File: src/rtl/seg7_pkg.sv
// rtl/seg7_pkg.sv - shared types, constants and helpers for the seven-segment scan driver
package seg7_pkg;

    typedef logic [7:0] seg_t;
    typedef logic [7:0] sel_t;

    localparam seg_t SEG_BLANK = 8'hFF;
    localparam sel_t SEL_NONE  = 8'hFF;

    // Active-low {dp,g,f,e,d,c,b,a} patterns for hex digits 0..F
    localparam seg_t HEX_SEG [16] = '{
        8'hC0, 8'hF9, 8'hA4, 8'hB0, 8'h99, 8'h92, 8'h82, 8'hF8,
        8'h80, 8'h90, 8'h88, 8'h83, 8'hC6, 8'hA1, 8'h86, 8'h8E
    };

    // Index of the most significant nonzero nibble; 0 when the word is all zero
    function automatic logic [2:0] lead_digit(input logic [31:0] word);
        logic [2:0] r;
        r = 3'd0;
        for (int k = 1; k < 8; k++) begin
            if (word[4*k +: 4] != 4'h0) r = 3'(k);
        end
        return r;
    endfunction

endpackage

File: src/rtl/seg7_hex_decoder.sv
// rtl/seg7_hex_decoder.sv - combinational hex nibble to active-low segment pattern
module seg7_hex_decoder
    import seg7_pkg::*;
(
    input  logic [3:0] nibble,
    output logic [7:0] seg
);

    assign seg = HEX_SEG[nibble];

endmodule

File: src/rtl/seg7_scan_driver.sv
// rtl/seg7_scan_driver.sv - eight-digit multiplexed display driver; optional SEG7_LEADING_ZERO_BLANK_EN
module seg7_scan_driver
    import seg7_pkg::*;
#(
    parameter int SCAN_DIV = 50000
) (
    input  logic        clk,
    input  logic        rst,
    input  logic        i_valid,
    input  logic [31:0] i_data,
    output logic        o_ready,
    output logic [7:0]  o_seg,
    output logic [7:0]  o_sel
);

    localparam int             DW       = $clog2(SCAN_DIV);
    localparam logic [DW-1:0]  DIV_LAST = DW'(SCAN_DIV - 1);

    logic [DW-1:0] div_cnt;
    logic [2:0]    idx;
    logic [2:0]    idx_next;
    logic [31:0]   shadow;
    logic [31:0]   shadow_next;
    logic [31:0]   pend_data;
    logic          pend_valid;
    logic          tick;
    logic          boundary;
    logic          commit;
    logic          accept;
    logic [3:0]    nibble;
    seg_t          dec_seg;
    seg_t          seg_next;
    sel_t          sel_next;

    assign pend_valid  = !o_ready;
    assign tick        = (div_cnt == DIV_LAST);
    assign idx_next    = idx + 3'd1;
    assign boundary    = tick && (idx == 3'd7);
    assign commit      = boundary && pend_valid;
    assign accept      = i_valid && o_ready;

    // The digit shown after a boundary must come from the freshly committed word
    assign shadow_next = commit ? pend_data : shadow;
    assign nibble      = shadow_next[{idx_next, 2'b00} +: 4];

    seg7_hex_decoder u_hex_decoder (
        .nibble (nibble),
        .seg    (dec_seg)
    );

    always_comb begin
        seg_next = dec_seg;
        sel_next = ~(8'b1 << idx_next);
`ifdef SEG7_LEADING_ZERO_BLANK_EN
        if (idx_next > lead_digit(shadow_next)) begin
            seg_next = SEG_BLANK;
            sel_next = SEL_NONE;
        end
`endif
    end

    always_ff @(posedge clk) begin
        if (!rst) begin
            div_cnt   <= '0;
            idx       <= 3'd7;
            shadow    <= '0;
            pend_data <= '0;
            o_ready   <= 1'b1;
            o_seg     <= SEG_BLANK;
            o_sel     <= SEL_NONE;
        end else begin
            div_cnt <= tick ? '0 : div_cnt + 1'b1;
            shadow  <= shadow_next;
            if (tick) begin
                idx   <= idx_next;
                o_seg <= seg_next;
                o_sel <= sel_next;
            end
            // A commit and an accept never coincide: accept needs the slot already empty
            if (commit) begin
                o_ready <= 1'b1;
            end else if (accept) begin
                o_ready   <= 1'b0;
                pend_data <= i_data;
            end
        end
    end

endmodule

File: config.mk
export PLATFORM = ihp-sg13g2
export DESIGN_NAME = seg7_scan_driver
export DESIGN_NICKNAME = d
export VERILOG_FILES = /design/src/rtl/seg7_pkg.sv /design/src/rtl/seg7_hex_decoder.sv /design/src/rtl/seg7_scan_driver.sv
export SDC_FILE = /design/constraint.sdc
export NUM_CORES = 1
export LEC_CHECK = 0
export ABC_AREA = 1
export BUFFER_PORTS_ARGS = -buffer_cell sg13g2_buf_2
export CAP_MARGIN = 20
export CORE_MARGIN = 24
export CORE_UTILIZATION = 35
export DETAILED_ROUTE_END_ITERATION = 12
export GPL_TIMING_DRIVEN = 0
export SETUP_SLACK_MARGIN = 0.5
export SLEW_MARGIN = 30
export SYNTH_ARGS = -nofsm -noshare
export SYNTH_HDL_FRONTEND = slang
export SYNTH_HIERARCHICAL = 1
export SYNTH_SLANG_ARGS = --single-unit
File: constraint.sdc
create_clock -name clk -period 1.8 [get_ports clk]
set_input_delay 0.18 -clock clk [delete_from_list [all_inputs] [get_ports clk]]
set_output_delay 0.18 -clock clk [all_outputs]
set_load 0.03 [all_outputs]
* Word level (Yosys, flattened, before mapping) *
Memories as Yosys holds them, arrays and structs flattened. A register that Yosys moved wholly into a read port is not among the register bits.
Index checks and enable logic that the tools add are counted.

operators by class
  equality and inequality tests = 2
  reductions and logical operators = 8
  mux-type cells = 1
  bitwise logic cells = 4
  shift operators = 2
  add/sub/neg operators = 2

operators by type and width
  operator                                          count
  2-to-1 mux 32 bit                                 1
  variable part select 32 x 6 -> 4 bit              1
  adder 16 x 1 -> 16 bit (second input constant)    1
  == test 16 bit (second input constant)            1
  NOT 8 bit                                         1
  left shift 1 x 3 -> 8 bit (first input constant)  1
  NOT 4 -> 5 bit                                    1
  OR reduction 2 bit                                2
  adder 3 x 1 -> 3 bit (second input constant)      1
  == test 3 bit (second input constant)             1
  logical AND 1 bit                                 3
  zero test 1 bit                                   2
  NOT 1 bit                                         2
  AND reduction 2 bit                               1

word-level totals
  bits in read-only memories = 128
  output and inout bits = 17
  bits in registers = 92
  memories kept = 1
  logic and storage cells = 26
  input port bits = 35

memory list
  memory            words  width  rd ports  clocked after memory_dff  write ports  RTL line               RTL
  (name not given)  16     8      1         1                         0            seg7_hex_decoder.sv:9  assign seg = HEX_SEG[nibble];

* Depth between registers and ports, before layout *
  depth after elaboration = 6
  mapped depth = 22
  depth with buffers taken out = 18

* Modules after synthesis *
Netlist, hierarchy kept.

modules (own cells, without submodules)
  module            instances  cells each  seq. area each (µm²)  area each (µm²)
  seg7_scan_driver  1          529         4,898.9               8,616.3
  seg7_hex_decoder  1          42          0.0                   415.5

* Worst setup path before layout *
OpenSTA, ideal clock, no wires.

  kind = register -> register
  from = register idx[0]
  to = register o_seg[0]
  data required time = 1,676 ps
  slack = -13 ps
  setup time = 124 ps
  period minus slack after synthesis = 1,813 ps
  path buffers = 3
  stages on the path, launching flop included = 21
  data arrival time = 1,689 ps
  cells stage by stage = dfrbpq_1 -> buf_8 -> nand2_2 -> inv_2 -> nand2_1 -> nor4_2 -> nand2_1 -> buf_4 -> buf_4 -> nand2b_1 -> o21ai_1 -> o21ai_1 -> nor2_1 -> nor2_1 -> inv_2 -> nand2_1 -> nor2_2 -> nor2_1 -> nand2_1 -> a21oi_1 -> o21ai_1

between the ends
  cells in the longest elaborated chain, start to end = 6
  elaborated cells on any way between the ends = 7
  those cells by class = add/sub (1); eq/ne (1); shift (1); mux (1); bitwise (1); reduce/logical (2)

RTL lines
  item                                      RTL line                RTL
  start, declared                           seg7_scan_driver.sv:20  logic [2:0] idx;
  start signal, assigned                    seg7_scan_driver.sv:75  idx <= idx_next;
  == test 3 bit                             seg7_scan_driver.sv:38  assign boundary = tick && (idx == 3'd7);
  logical AND 1 bit                         seg7_scan_driver.sv:38
  logical AND 1 bit                         seg7_scan_driver.sv:39  assign commit = boundary && pend_valid;
  2-to-1 mux 32 bit                         seg7_scan_driver.sv:43  assign shadow_next = commit ? pend_data : shadow;
  variable part select 32 x 6 -> 4 bit (*)  seg7_scan_driver.sv:44  assign nibble = shadow_next[{idx_next, 2'b00} +: 4];
  named net nibble[2]                       seg7_scan_driver.sv:30  logic [3:0] nibble;
  NOT 4 -> 5 bit (not written as such) (*)  seg7_hex_decoder.sv:9
  end, declared                             seg7_scan_driver.sv:12  output logic [7:0] o_seg,

Mark *: on every way through the listed nets, which the timed path passes. The rest lies on a longest branch.
A chain may end at the register's enable or synchronous reset.

* Worst setup path in the final report *
  from = register div_cnt[13]
  to = register shadow[2]

between the ends
  cells in the longest elaborated chain, start to end = 4

RTL lines
  item                    RTL line                RTL
  start, declared         seg7_scan_driver.sv:19  logic [DW-1:0] div_cnt;
  start signal, assigned  seg7_scan_driver.sv:72  div_cnt <= tick ? '0 : div_cnt + 1'b1;
  == test 16 bit          seg7_scan_driver.sv:36  assign tick = (div_cnt == DIV_LAST);
  logical AND 1 bit       seg7_scan_driver.sv:38
  logical AND 1 bit       seg7_scan_driver.sv:39
  2-to-1 mux 32 bit       seg7_scan_driver.sv:43
  end signal, assigned    seg7_scan_driver.sv:73  shadow <= shadow_next;
  end, declared           seg7_scan_driver.sv:22  logic [31:0] shadow;

Every way passes these cells.

==> flow_summary.ini <==
[flow_run]
drv_cap = 0

[routing]
num_vias = 4661
drt_pass1_iterations = 4
drc = 0
wirelength_um = 21470
first_iter_violations = 239
ant_nets = 0
post_drt_via_cell_ratio = 5.185
wire_per_inst_um = 23.88

[status]
violations = max-fanout violations, negative setup slack
outcome = complete, but fails checks

[pwr]
power_mw = 5.282
power.density_nw_per_um2 = 405.1
p_leak_nw = 833.0
ir_worst_vdd_mv = 5.164

[clock_tree]
htree_num_levels = 4
cts.hold.buffers_added = 0
path_clk_slew_ns = 0.03
clockRootBuffer = buf_8
cts_sinks = 100
max-clock-path-buffers = 2
cts_inserted_buffers = 17
clk_latency_ns = 0.30
cts_tree = built

[floorplanning]
initial_core_util_pct = 36.35
core_area_um2 = 24850
num_rows = 41
die_h_um = 208.6
die-area_um2 = 43530
nWellTaps = 0
io_pins = 52
fp.dieW_um = 208.6

[logic_synthesis]
ys_ff_latch = 100
yosysUniqueCellTypes = 32
synth_seq_area_share_pct = 54.24
synth_area_um2 = 9032
yosysWarningCount = 4
syn_inst = 571
synth_flop_cell = dfrbpq_1
syn_avg_cell_area_um2 = 15.82

[sta]
drv_fanout = 1
worst_slew_pin_slew_ns = 0.4265
rsz0062_at_grt = yes
fin_ws_ns = -0.2284
hold_viol_final = 0
skew_ns = 0.01382
max_freq_mhz = 493.0
min_period_ns = 2.028
finalSetupViolations = 22
slew_headroom_pct = 82.99
period_share_pct = 112.7
slew_violations = 0

[worst_setup_path]
crit_type = reg2reg
startpoint = div_cnt[13]$_SDFF_PP0_
start_kind = flop
r2r_start = div_cnt[13]$_SDFF_PP0_
worstPathRequired_ns = 1.98
path_max_fanout = 8
timing.critical_path.arrival_ns = 2.21
end_kind = flop

[cells_and_area]
fill_cells = 1368
n_antenna_cell = 0
multi_input_area_um2 = 3620
fin_nets = 924
regArea_um2 = 4917
syn_to_final_growth_pct = 44.36
drive_gt1_share_pct = 25.58

[global_routing]
grt.busiest_layer = Metal2
antenna_found_initial = 0
grt_usage_pct = 6.401
grt_pass1_vias = 4659
grt_use_metal4_pct = 0.09222
gr-usage-metal3_pct = 10.13
grt_max_degree = 17
grt_util_metal2_pct = 16.03
grt_pass1_wl_um = 31120
gr-total-overflow = 0

[min_path]
hold_path.class = in2reg
hold_start = i_data[10]

[placement]
place.gp.congestion = 0.4856
io_buffers = 50
dp_slack_ns = -0.5057
hpwl_um = 14520
==> layout make-up <==
cell class / count / area share [%]
inverters: 74 / 3.618
repair buffers: 200 / 15.49
plain buffers: 32 / 3.549
clock buffers: 17 / 5.747
multi-input cells: 363 / 27.76
clock inverters: 12 / 0.5010
tie cells: 101 / 5.622
flip-flops and latches: 100 / 37.71
==> Yosys cell counts, types with 20 or more instances <==
library cell	instances	area share, %
nand2b_1	32	3.2
inv_1	69	4.2
and3_1	24	3.4
nand3_1	40	4.0
a21oi_1	46	4.6
o21ai_1	58	5.8
nor2_1	51	4.1
dfrbpq_1	100	54
nand2_1	52	4.2
nor3_1	20	2.0
buf_1	22	1.8
==> where the power goes <==
| group | total (mW) | internal [mW] | switching [mW] |
|---|---|---|---|
| clock | 2.02 | 1.35 | 0.673 |
| combinational | 0.223 | 0.0814 | 0.142 |
| sequential | 3.03 | 3.02 | 0.0142 |
| total | 5.28 | 4.45 | 0.829 |
==> cells by family (layout without fill, tap and decap cells) <==
kind of cell              after synthesis  after routing  share of synthesized area [%]
AOI/OAI and AO/OA                     113            113                          11.55
xor gates and xnor gates                3              3                         0.4821
buffers and inverters                 106            335                          8.779
DFF                                   100            100                          54.24
other                                   2            101                         0.1607
and+or+nand+nor                       247            247                          24.79
==> cells in the final DEF (no fill, tap or decap) <==
cell type / synthesis / routed
inv_8: 1 / 3
nand2b_2: 1 / 1
nand2b_1: 32 / 32
a22oi_1: 8 / 8
nor3_2: 4 / 14
nand2_2: 8 / 36
buf_1: 22 / 129
buf_4: 4 / 3
nand3_1: 40 / 40
nor3_1: 20 / 10
a21oi_1: 46 / 40
nand4_1: 4 / 4
xor2_1: 1 / 1
nor2_2: 6 / 27
and3_1: 24 / 24
buf_8: 4 / 17
nor4_2: 2 / 3
nor2b_1: 1 / 1
tiehi: 2 / 101
dfrbpq_1: 100 / 90
xnor2_1: 2 / 2
a21o_1: 1 / 1
inv_1: 69 / 74
buf_16: 1 / 26
nor2b_2: 1 / 1
inv_4: 1 / 4
a21oi_2: 0 / 6
nand2_1: 52 / 24
nor2_1: 51 / 30
buf_2: 1 / 74
o21ai_1: 58 / 58
dfrbpq_2: 0 / 10
inv_2: 3 / 5
==> through the flow <==
stage | hold slack [ns] | instances | utilization (%) | instance area (µm²) | TNS (ns)
6_report | 0.08154 | 899 | 52.48 | 13040 | -2.102
5_1_grt | 0.04186 | 899 | 52.48 | 13040 | -5.516
4_1_cts | 0.06477 | 867 | 50.57 | 12560 | -1.303
3_5_place_dp | 0.2819 | 748 | 41.95 | 10420 | -3.375
3_3_place_gp | 0.2750 | 720 | 41.13 | 10220 | -1.859
2_1_floorplan | 0.2590 | 670 | - | 9767 | 0
==> path summary, 6_finish.rpt <==
| kind | endpoint | slack (ns) | depth (start not counted) |
|---|---|---|---|
| setup / recovery | shadow[2]$_SDFF_PN0_ | -0.23 | 23 |
| hold reg to reg | o_sel[1]$_SDFFE_PN1P_ | 0.29 | 2 |
| hold / removal | pend_data[10]$_SDFFE_PN0P_ | 0.08 | 3 |
| setup reg to reg | shadow[2]$_SDFF_PN0_ | -0.23 | 23 |
==> routing by layer <==
metal / routed length, µm / up-vias / share of wire [%]
Metal1: - / 2494 / -
Metal2: 11530 / 2036 / 54
Metal3: 9141 / 131 / 43
Metal4: 798 / 0 / 3.7
Metal5: 0 / - / 0
==> flip-flops by register name, indices dropped and copies added (netlist names) <==
register	cells
pend_data	32
o_ready	1
div_cnt	16
o_seg	8
o_sel	8
shadow	32
idx	3
==> timing repair <==
item / in CTS / in global routing
gates resized for setup: 106 / 58
endpoints found under the hold margin: 0 / 0
setup buffers: 90 / 32
cloned: 0 / 0
setup endpoints to repair: 61 / 68
pin swaps: 41 / 35
==> worst max-delay path: stages, from the launching register on <==
cell and delay (ns):
dfrbpq_2 0.19, inv_4 0.03, nand4_1 0.16, nor4_2 0.21, nand2_2 0.09, buf_8 0.10
inv_8 0.04, buf_16 0.07, buf_16 0.07, nand2_2 0.04, o21ai_1 0.07, buf_1 0.11
buf_1 0.07, buf_1 0.06, buf_1 0.06, buf_1 0.07, buf_1 0.06, buf_1 0.06
buf_2 0.07, buf_2 0.07, buf_2 0.06, buf_2 0.06, buf_2 0.07, nor2_2 0.03
Power figures use the tool's default switching activity.
